## config.mk

```make
export PLATFORM = ihp-sg13g2
export DESIGN_NAME = hazard_scoreboard
export DESIGN_NICKNAME = d
export VERILOG_FILES = /design/src/rtl/hazard_scoreboard.sv
export SDC_FILE = /design/constraint.sdc
export NUM_CORES = 1
export LEC_CHECK = 0
export ABC_CLOCK_PERIOD_IN_PS = 2000
export BUFFER_PORTS_ARGS = -buffer_cell sg13g2_buf_2
export CAP_MARGIN = 40
export CORE_MARGIN = 20
export CORE_UTILIZATION = 40
export DETAILED_ROUTE_END_ITERATION = 8
export PLACE_DENSITY_LB_ADDON = 0.2
export RECOVER_POWER = 25
export SYNTH_ARGS = -nofsm -noshare
export SYNTH_HDL_FRONTEND = slang
export SYNTH_SLANG_ARGS = --single-unit
```

## constraint.sdc

```tcl
create_clock -name clk -period 2 [get_ports clk]
set_input_delay 0.2 -clock clk [delete_from_list [all_inputs] [get_ports clk]]
set_output_delay 0.2 -clock clk [all_outputs]
set_load 0.05 [all_outputs]
```

## src/rtl/hazard_scoreboard.sv

```systemverilog
// Hazard detection unit for the 5-stage RISC-V pipeline: load-use and branch-operand stalls,
// a per-register scoreboard for long-latency writes with a WAW guard, a cause code and a stall counter.
module hazard_scoreboard #(
   parameter int NREG           = 32,
   parameter int AW             = 5,
   parameter bit ZERO_HARDWIRED = 1'b1,
   parameter int CNT_W          = 16
) (
   input  logic             clk,
   input  logic             rst,
   input  logic             id_valid,
   input  logic [AW-1:0]    id_rs1,
   input  logic [AW-1:0]    id_rs2,
   input  logic             id_use_rs1,
   input  logic             id_use_rs2,
   input  logic [AW-1:0]    id_rd,
   input  logic             id_wr_en,
   input  logic             id_long,
   input  logic             id_is_branch,
   input  logic             flush,
   input  logic             ex_memread,
   input  logic             ex_regwrite,
   input  logic [AW-1:0]    ex_rd,
   input  logic             mem_memread,
   input  logic [AW-1:0]    mem_rd,
   input  logic             wb_long_valid,
   input  logic [AW-1:0]    wb_long_rd,
   output logic             stall,
   output logic [1:0]       hazard_cause,
   output logic [NREG-1:0]  busy_vec,
   output logic [CNT_W-1:0] stall_cnt
);

   localparam int NIDX = 1 << AW;

   typedef enum logic [1:0] {
      CAUSE_NONE       = 2'd0,
      CAUSE_LOAD_USE   = 2'd1,
      CAUSE_BRANCH     = 2'd2,
      CAUSE_SCOREBOARD = 2'd3
   } cause_e;

   function automatic logic is_zero_reg(input logic [AW-1:0] r);
      return ZERO_HARDWIRED && (r == '0);
   endfunction

   logic [NREG-1:0]  busy_q;
   logic [NREG-1:0]  done_dec;
   logic [NREG-1:0]  issue_dec;
   logic [NREG-1:0]  eff_busy;
   logic [NIDX-1:0]  eff_busy_ext;
   logic [CNT_W-1:0] cnt_q;

   logic   rs1_live, rs2_live, rd_live;
   logic   ex_hit, mem_hit;
   logic   sb_hit, load_use, branch_hz;
   logic   active, issue;
   cause_e cause;

   // ------------------------------------------------------------------
   // Source/destination qualification: x0 never participates when hardwired.
   // ------------------------------------------------------------------
   assign rs1_live = id_use_rs1 && !is_zero_reg(id_rs1);
   assign rs2_live = id_use_rs2 && !is_zero_reg(id_rs2);
   assign rd_live  = id_wr_en   && !is_zero_reg(id_rd);

   assign ex_hit  = (rs1_live && (id_rs1 == ex_rd))  || (rs2_live && (id_rs2 == ex_rd));
   assign mem_hit = (rs1_live && (id_rs1 == mem_rd)) || (rs2_live && (id_rs2 == mem_rd));

   // ------------------------------------------------------------------
   // Scoreboard decode. A completing write counts as already done because
   // the register file is write-first.
   // ------------------------------------------------------------------
   always_comb begin
      // NOTE: every always_comb output gets a default first so no path leaves it unassigned (no latch).
      done_dec     = '0;
      issue_dec    = '0;
      eff_busy_ext = '0;
      for (int i = 0; i < NREG; i++) begin
         done_dec[i]  = wb_long_valid && (wb_long_rd == AW'(i));
         issue_dec[i] = issue && (id_rd == AW'(i));
      end
      eff_busy                   = busy_q & ~done_dec;
      eff_busy_ext[NREG-1:0]     = eff_busy;
   end

   assign sb_hit = (rs1_live && eff_busy_ext[id_rs1]) ||
                   (rs2_live && eff_busy_ext[id_rs2]) ||
                   (rd_live  && eff_busy_ext[id_rd]);

   assign load_use  = ex_memread && ex_hit;
   assign branch_hz = id_is_branch && ((ex_regwrite && ex_hit) || (mem_memread && mem_hit));

   assign active = id_valid && !rst && !flush;

   // Priority: scoreboard/WAW, then load-use, then branch operand.
   always_comb begin
      stall = 1'b0;
      cause = CAUSE_NONE;
      if (active) begin
         if (sb_hit) begin
            stall = 1'b1;
            cause = CAUSE_SCOREBOARD;
         end else if (load_use) begin
            stall = 1'b1;
            cause = CAUSE_LOAD_USE;
         end else if (branch_hz) begin
            stall = 1'b1;
            cause = CAUSE_BRANCH;
         end
      end
   end

   assign hazard_cause = cause;

   assign issue = id_valid && !stall && !flush && id_long && rd_live;

   // ------------------------------------------------------------------
   // Scoreboard state: set beats clear on the same register; flush leaves
   // in-flight entries alone since those ops still complete.
   // ------------------------------------------------------------------
   always_ff @(posedge clk) begin
      // NOTE: sequential state uses non-blocking assignments so every flop samples pre-edge values.
      if (rst) begin
         busy_q <= '0;
      end else begin
         busy_q <= (busy_q & ~done_dec) | issue_dec;
      end
   end

   assign busy_vec = busy_q;

   // Saturating count of stalled cycles.
   always_ff @(posedge clk) begin
      if (rst) begin
         cnt_q <= '0;
      end else if (stall && (cnt_q != {CNT_W{1'b1}})) begin
         cnt_q <= cnt_q + CNT_W'(1);
      end
   end

   assign stall_cnt = cnt_q;

endmodule
```

# Word-level counts from Yosys, hierarchy flattened
# Index checks and enable logic that the tools add are counted.
[op_classes]
add_sub_neg = 1
n_lt_le_gt_ge = 3
eq_ne = 67
n_mux = 14
n_bitwise = 3
reduce_logical = 100
[ops]
columns = ["operator", "n"]
rows = [
  ["equality test 5 bit, second input constant", 32],
  ["logical AND 1 bit", 85],
  ["equality test 5 x 4 -> 1 bit, second input constant", 16],
  ["equality test 5 x 3 -> 1 bit, second input constant", 8],
  ["AND 32 bit", 1],
  ["NOT 32 bit", 1],
  ["bitwise OR 32 bit", 1],
  ["equality test 5 x 2 -> 1 bit, second input constant", 4],
  ["equality test 5 bit", 4],
  ["logical NOT 5 bit", 4],
  ["less-than comparator 5 x 6 -> 1 bit, second input constant", 3],
  ["adder 16 x 1 -> 16 bit, second input constant", 1],
  ["inequality test 16 bit, second input constant", 1],
  ["binary-select mux 1 bit (select 5 bit)", 3],
  ["equality test 5 x 1 -> 1 bit, second input constant", 2],
  ["two-way mux 2 bit", 4],
  ["two-way mux 1 bit", 7],
  ["logical NOT 1 bit", 6],
  ["logical OR 1 bit", 5],
]
[totals]
ff_bits = 48
in_bits = 43
output_inout_bits = 51
wordCells = 190

# Logic depth before layout (Yosys ltp)
# Gate-level depths: netlist of the first run.
[logic_depth]
ltp_word = 19
mapped_depth = 14
depth_no_buf = 9

# Worst setup path before layout of the first run
# Ideal clock, no wire load.
[synth_timing]
path_kind = "input to register"
startpoint = "input wb_long_rd[2]"
endpoint = "register cnt_q[15], in the netlist stall_cnt[15]"
setup_time_ns = 0.120
t_arrival_ns = 1.935
required_time_ns = 1.880
path_slack_ns = -0.055
stages = 13
n_path_buf = 4
cell_sequence = "buf_8 > nand3b_1 > buf_2 > nand2b_1 > o21ai_1 > a221oi_1 > nand4_1 > a221oi_1 > nor4_2 > buf_8 > buf_2 > nor2_1 > a21o_1"
[synth_via]
elab_chain_cells = 12
word_cells_on_any_way = 80
classes_between = "31 x eq/ne; 8 x mux; 2 x bitwise; 39 x reduce/logical"
[synth_lines]
columns = ["element", "line", "rtl"]
rows = [
  ["start, declared", "27", "input logic [AW-1:0] wb_long_rd,"],
  ["equality test 5 x 1 -> 1 bit, or another cell as far along", "80", "done_dec[i] = wb_long_valid && (wb_long_rd == AW'(i));"],
  ["logical AND 1 bit", "80", ""],
  ["NOT 32 bit *", "83", "eff_busy = busy_q & ~done_dec;"],
  ["AND 32 bit *", "83", ""],
  ["binary-select mux 1 bit (select 5 bit) (on tied branches)", "87, 88", ""],
  ["two-way mux 1 bit (on tied branches)", "87, 88", ""],
  ["logical AND 1 bit (on tied branches)", "87, 88", ""],
  ["logical OR 1 bit", "87", "assign sb_hit = (rs1_live && eff_busy_ext[id_rs1]) ||"],
  ["logical OR 1 bit *", "88", "(rs2_live && eff_busy_ext[id_rs2]) ||"],
  ["two-way mux 1 bit *", "101", "if (sb_hit) begin"],
  ["two-way mux 1 bit *", "100", "if (active) begin"],
  ["net stall", "28", "output logic stall,"],
  ["logical AND 1 bit *", "137", "end else if (stall && (cnt_q != {CNT_W{1'b1}})) begin"],
  ["end signal, assigned", "138", "cnt_q <= cnt_q + CNT_W'(1);"],
  ["end, declared", "52", "logic [CNT_W-1:0] cnt_q;"],
]
# The timed path passes the listed nets; every way through them passes the cells marked *. The select of a mux whose other input is x is not followed.
# A chain may end at the register's enable or synchronous reset.

# Worst setup path after layout of the first run
[layout_timing]
startpoint = "input wb_long_valid"
endpoint = "output stall"
[layout_via]
elab_chain_cells = 10
word_cells_on_any_way = 47
classes_between = "8 x mux; 2 x bitwise; 37 x reduce/logical"
[layout_lines]
columns = ["element", "line", "rtl"]
rows = [
  ["start, declared", "26", "input logic wb_long_valid,"],
  ["logical AND 1 bit", "80", ""],
  ["NOT 32 bit *", "83", ""],
  ["AND 32 bit *", "83", ""],
  ["binary-select mux 1 bit (select 5 bit) (on tied branches)", "87, 88", ""],
  ["two-way mux 1 bit (on tied branches)", "87, 88", ""],
  ["logical AND 1 bit (on tied branches)", "87, 88", ""],
  ["logical OR 1 bit", "87", ""],
  ["logical OR 1 bit *", "88", ""],
  ["two-way mux 1 bit *", "101", ""],
  ["two-way mux 1 bit *", "100", ""],
  ["end, declared", "28", ""],
]
# Every way passes the cells marked *; elsewhere a longest branch is shown, timed or not. The select of a mux whose other input is x is not followed.

==> run metrics, run 1 <==
Reg-to-Reg End stall_cnt[6]; Slew Viols, Final 0; CTS sink count 48; pins over their fanout limit 0; Antenna Cells 0; final setup violation count 5; antenna viol nets, final 0; die area 31700 um2; final hold violations 0; clock latency at the later pin of the worst-skew pair about 0.23 ns; DR WL/cell between 20 and 30 um; CP max FO 4; largest net degree at the start of global routing 9; gp weighted congestion ~0.51; synthesized area per cell 13.5 um2; post-synth design cell area around 7600 um2; fin crit period 2.05 ns; VDD IR-drop max between 7000 and 8000 uV; FILL cells roughly 1100; vias per cell slightly above 6; r2r worst-path depth 15; Worst-Margin Slew 0.331 ns; final period utilization 1.02; CTS tree built; Leakage Power between 500 and 600 nW; via count between 5000 and 6000; Ports 94; CTS Root Cell buf_4; initial core utilization 0.418; HP Class input port to flop; TritonCTS Buffers 9; Worst Setup Path Type input port to output pin; vias in the first global route 5364; DR iter-0 viols 370; HPWL Detailed ~20000 um; synth unique cells 34; Area Growth Syn to Fin 38.1%; clock skew 0.0100 ns; slew margin rel. 0.868; Well Taps 0; hold path cells 4; flop2flop setup slack about 0.15 ns; final core utilization 0.578; level count of the clock H-tree 3; Die Y between 150 and 200 um; type of origin of the critical path input port; Port Buffers 93; row count 35; gr ovfl total 0; Seq cells post-synth 48; clk buf depth 2; Crit. End Element output pin; violated checks setup timing; cells after synthesis 564; first-pass detailed-route iteration total 5; pwr/cell area about 200 nW/um2; max_cap viols 0; drc violations 0; hold path start id_long; total power roughly 0.002 W; Hold Crit Endpoint busy_vec[11]; hold buffer count at CTS 0; Routed WL around 24000 um; share of layout cells above drive strength 1 0.189; initial antenna violation count 0; Post-synth top flop dfrbpq_1; hold_ws 0.286 ns; Core ar. around 18000 um2; fmax about 490 MHz; CTS clock-pin slew for the worst setup and hold paths around 0.05 ns; Die W 178 um; WP data required between 1.5 and 2 ns; setup TNS -0.139 ns; synth warn 1; worst setup margin -0.0499 ns; Final nets between 900 and 1000; GRT Total Usage 0.0996; FF-to-FF Start busy_vec[31]; status finished, violations left; first-pass GRT wire length 35800 um; RSZ-0062 raised after global routing true; Worst Path Arrival between 1.5 and 2 ns; sequential area share after synthesis 0.308
## area by class of cell
class,count,area (um2),share of cell area
multi-input cells,456,4740,0.450
repair buffers,309,2880,0.274
flip-flops and latches,48,2350,0.224
tie cells,48,348,0.0331
clock buffers,9,131,0.0124
inverters,13,70.8,0.00672
## power by group
group          total [W]  switching (W)  internal, W
clock           0.000384       0.000217     0.000166
sequential       0.00130     0.00000152      0.00130
combinational   0.000376       0.000201     0.000175
## registers in the layout (all words and copies together), names as in the netlist
register   count
busy_vec      32
stall_cnt     16
## critical path, cell delays in order
cell and delay (ns):
buf_16 0.05, nor2b_2 0.13, buf_2 0.11, buf_8 0.07
nand2_2 0.08, o21ai_1 0.22, buf_1 0.16, a22oi_1 0.09
nand4_1 0.07, a221oi_1 0.09, buf_2 0.11, nor4_2 0.14
buf_2 0.13, buf_8 0.07, nor2_2 0.04, buf_8 0.09
## synth_stat cells (8+ instances only)
cell      instances  area share
xor2_1            9       0.017
nor2_1           20       0.019
nor3_1           13       0.015
nand3_1          44       0.052
nand3b_1         22       0.037
and2_1           20       0.024
o21ai_1          79       0.094
buf_1            27       0.026
mux2_1            9       0.021
nor2b_1          18       0.021
nand4_1          42       0.060
nand2_1          39       0.037
dfrbpq_1         48        0.31
a21oi_1          26       0.031
xnor2_1          13       0.025
a22oi_1           8       0.011
inv_1            13      0.0093
or3_1             9       0.015
nor4_1            9       0.013
a221oi_1          9       0.017
or2_1            26       0.031
nand2b_1         13       0.015
## stage by stage
stage / setup slack, ns / cells / area [um2]
after global placement: -0.243 / 835 / 9800
after CTS: 0.000962 / 857 / 10200
after detailed placement: -0.249 / 835 / 9800
after global routing: -0.203 / 883 / 10500
final: -0.0499 / 883 / 10500
after floorplan: 0.105 / 611 / 7970
## cells in the final DEF, fill, tap and decap left out, types with 6 or more instances in the layout
master	netlist	layout
and2_1	20	20
or2_1	26	25
xor2_1	9	9
tiehi	1	48
xnor2_1	13	13
or3_1	9	9
inv_1	13	13
o21ai_1	79	79
buf_2	7	99
nor2_1	20	19
buf_4	4	26
dfrbpq_1	48	47
mux2_1	9	9
a21oi_1	26	23
a221oi_1	9	9
nor2b_1	18	17
a22oi_1	8	8
nand2b_1	13	12
buf_1	27	175
and4_1	6	6
nand3_1	44	44
nor3_1	13	9
nor4_1	9	6
nor4_2	3	6
nand3b_1	22	22
nand4_1	42	42
nand2_1	39	38
buf_8	6	16
and3_1	6	6
## metal layers
metal   vias to the layer above  wire length, um  part of all wire  track usage
Metal1                     2681                -                 -            -
Metal2                     2448            11200              0.47        0.235
Metal3                      295            11000              0.46        0.167
Metal4                        8             1780             0.074      0.00475
Metal5                        -              118            0.0049            0
## repair_timing
item,in CTS,in global routing
setup endpoints to repair,4,37
resized for setup,17,26
pin swaps,25,31
setup buffers,15,26
## logic make-up after synthesis
logic type	share of synthesized area
AND/OR/NAND/NOR	0.388
flip-flops	0.308
XOR/XNOR	0.0419
buffers and inverters	0.0814
other	0.000952
multiplexers	0.0214
AO/OA/AOI/OAI	0.158
## worst max path at each step
stage	from	end	slack [ns]	depth (start not counted)
after global routing	wb_long_valid	busy_vec[1]	-0.20	26
after global placement	wb_long_rd[0]	hazard_cause[0]	-0.24	12
after CTS	wb_long_rd[2]	hazard_cause[0]	0.001	12
final	wb_long_valid	stall	-0.05	16
after floorplan	wb_long_rd[2]	busy_vec[26]	0.11	14
after detailed placement	wb_long_rd[2]	stall_cnt[12]	-0.25	16
No activity file was read; power rests on OpenSTA's default activity.
==> run 2, diff against run 1 <==
ABC_AREA = 1   (was not set)
==> run metrics, run 2 <==
CP max FO 8 (was 4); share of layout cells above drive strength 1 0.235 (was 0.189); pins over their fanout limit 0 (unchanged); TritonCTS Buffers 9 (unchanged); FILL cells 1164 (was 1103); Die W 178 um (about the same); Area Growth Syn to Fin 29.5% (was 38.1%); row count 35 (unchanged); max_cap viols 0 (unchanged); worst setup margin 0.0692 ns (was -0.0499 ns); initial antenna violation count 0 (unchanged); first-pass GRT wire length 32400 um (was 35800 um); Metal2 wire length 11200 um (about the same); FF+latch area 2360 um2 (was 2350 um2); Antenna Cells 0 (unchanged); Ports 94 (unchanged); type of origin of the critical path input port (unchanged); top post-synthesis cells by area dfrbpq_1 (31%), nand2_1 (13%), nor2_1 (11%), nand3_1 (8.4%), a21oi_1 (6.8%) (was dfrbpq_1 (31%), o21ai_1 (9.4%), nand4_1 (6.0%), nand3_1 (5.2%), nand2_1 (3.7%)); synth unique cells 26 (was 34); crit path launch wb_long_valid (unchanged); vias in the first global route 4950 (was 5364); FF-to-FF Start stall_cnt[0] (was busy_vec[31]); Well Taps 0 (unchanged); Seq cells post-synth 48 (unchanged); largest net degree at the start of global routing 9 (unchanged); CTS tree built (unchanged); gr ovfl total 0 (unchanged); VDD IR-drop max 3420 uV (was 7970 uV); Slew Viols, Final 0 (unchanged); Crit. End Element output pin (unchanged); GRT Total Usage 0.0902 (was 0.0996); synthesized area per cell 11.4 um2 (was 13.5 um2); final setup violation count 0 (was 5); top-area cell type share of the netlist area 0.308 (about the same); Worst Setup Path Type input port to output pin (unchanged); status completed (was finished, violations left); most frequent cells after synthesis nand2_1 (133), nor2_1 (113), nand3_1 (71) (was o21ai_1 (79), dfrbpq_1 (48), nand3_1 (44)); sequential area share after synthesis 0.308 (about the same); flop2flop setup slack 0.16 ns (was 0.15 ns); final period utilization 0.965 (was 1.02); Die Y 178 um (about the same); Worst Path Arrival 1.73 ns (was 1.85 ns); drc violations 0 (unchanged); clk buf depth 2 (unchanged); multi-input gate area in the final layout 4790 um2 (was 4740 um2); slew margin rel. 0.669 (was 0.868); final hold violations 0 (unchanged); antenna viol nets, final 0 (unchanged); via count 5245 (was 5432); most common cell in the netlist nand2_1 (was o21ai_1); fin cells 907 (was 883); die area 31800 um2 (was 31700 um2); initial core utilization 0.420 (was 0.418); Final nets 952 (was 928); fmax 518 MHz (was 488 MHz); largest area contributor in the netlist dfrbpq_1 (unchanged); cells after synthesis 673 (was 564); CTS clock-pin slew for the worst setup and hold paths 0.06 ns (was 0.05 ns); WL Metal3 8960 um (was 11000 um); CTS Root Cell buf_4 (unchanged); RSZ-0062 raised after global routing true (unchanged); first-pass detailed-route iteration total 4 (was 5); HP Class input port to flop (unchanged); vias per cell 5.78 (was 6.15); HPWL Detailed 17900 um (was 19600 um); fin crit period 1.93 ns (was 2.05 ns); post-synth design cell area 7650 um2 (was 7630 um2); Leakage Power 544 nW (was 524 nW); CTS sink count 48 (unchanged); commonest cells after routing, fill and taps aside buf_1 (114), nand2_1 (100), nor2_1 (95) (was buf_1 (175), buf_2 (99), o21ai_1 (79)); Worst-Margin Slew 0.830 ns (was 0.331 ns); Post-synth top flop dfrbpq_1 (unchanged); dpl ws -0.106 ns (was -0.249 ns); DR WL/cell 24.2 um (was 27.3 um); WP data required 1.80 ns (about the same); hold path start rst (was id_long); DR iter-0 viols 342 (was 370); gp weighted congestion 0.526 (was 0.515); most common cell after layout, fill and taps aside buf_1 (unchanged); level count of the clock H-tree 3 (unchanged); routed length on Metal4 1730 um (was 1780 um); placed insts 867 (was 835); setup TNS 0 ns (was -0.139 ns); Core ar. 18200 um2 (unchanged); clock skew 0.00829 ns (was 0.0100 ns); Port Buffers 93 (unchanged); synth warn 1 (unchanged); Routed WL 22000 um (was 24100 um); final core utilization 0.543 (was 0.578); max reg flops 32 (unchanged); pwr/cell area 207 nW/um2 (was 195 nW/um2); clock latency at the later pin of the worst-skew pair 0.24 ns (was 0.23 ns)
run 2: changes by cell type after synthesis, sizes merged, moves of 22 or more:
cell,delta
nand2,+105
nand4,-23
a21oi,+31
nor2,+112
nand3,+27
nand3b,-22
inv,+62
o21ai,-58
or2,-26
run 2: power breakdown:
group | internal [W] | switching (W)
Sequential | 0.00130 | 0.00000623
Combinational | 0.000123 | 0.000215
Clock | 0.000166 | 0.000238
Total | 0.00159 | 0.000459
run 2: metal layers:
metal | part of all wire | track usage
Metal4 | 0.079 | 0.00201
Metal3 | 0.41 | 0.138
Metal5 | 0.0035 | 0
Metal2 | 0.51 | 0.232
run 2: final cells by class:
cell class                 count  share of cell area
clock buffer                   9              0.0132
inverter                      75              0.0444
multi-input combinational    520               0.484
sequential                    48               0.238
timing repair buffer         207               0.186
tie                           48              0.0352
run 2: cells by family after synthesis:
family | after synthesis | synth area share
other | 1 | 0.000949
DFF | 48 | 0.308
buffers and inverters | 104 | 0.0966
AOI/OAI and AO/OA | 85 | 0.103
xor gates and xnor gates | 29 | 0.0551
and+or+nand+nor | 406 | 0.437
run 2: path summary, 6_finish.rpt:
path                    to  cells past startpoint
max                  stall                     18
max reg2reg  stall_cnt[12]                     21
min           busy_vec[29]                      3
min reg2reg   stall_cnt[9]                      2
run 2: worst max-delay path, stage by stage:
cell	delay, ns
buf_2	0.06
inv_1	0.04
nor2_2	0.09
buf_2	0.11
buf_8	0.09
a21oi_1	0.08
inv_1	0.06
o21ai_1	0.08
nor3_1	0.15
nand3_1	0.11
nand3_1	0.07
nor2b_2	0.11
nand4_1	0.10
buf_2	0.11
nand2_2	0.05
buf_8	0.09
inv_2	0.04
buf_8	0.09
run 2: timing repair:
action,in CTS,in global routing
resized for setup,11,71
setup buffers,3,29
setup endpoints to repair,1,49
pin swaps,3,34
hold buffers,0,0
gates cloned,0,0
run 2: metrics by stage:
stage	instance area [um2]	total power, W	hold slack (ns)
after floorplan	7990	0.00152	0.369
after CTS	9460	0.00204	0.259
after global routing	9900	0.00213	0.273
after detailed placement	9260	0.00164	0.295
after global placement	9260	0.00163	0.286
final	9900	0.00205	0.258
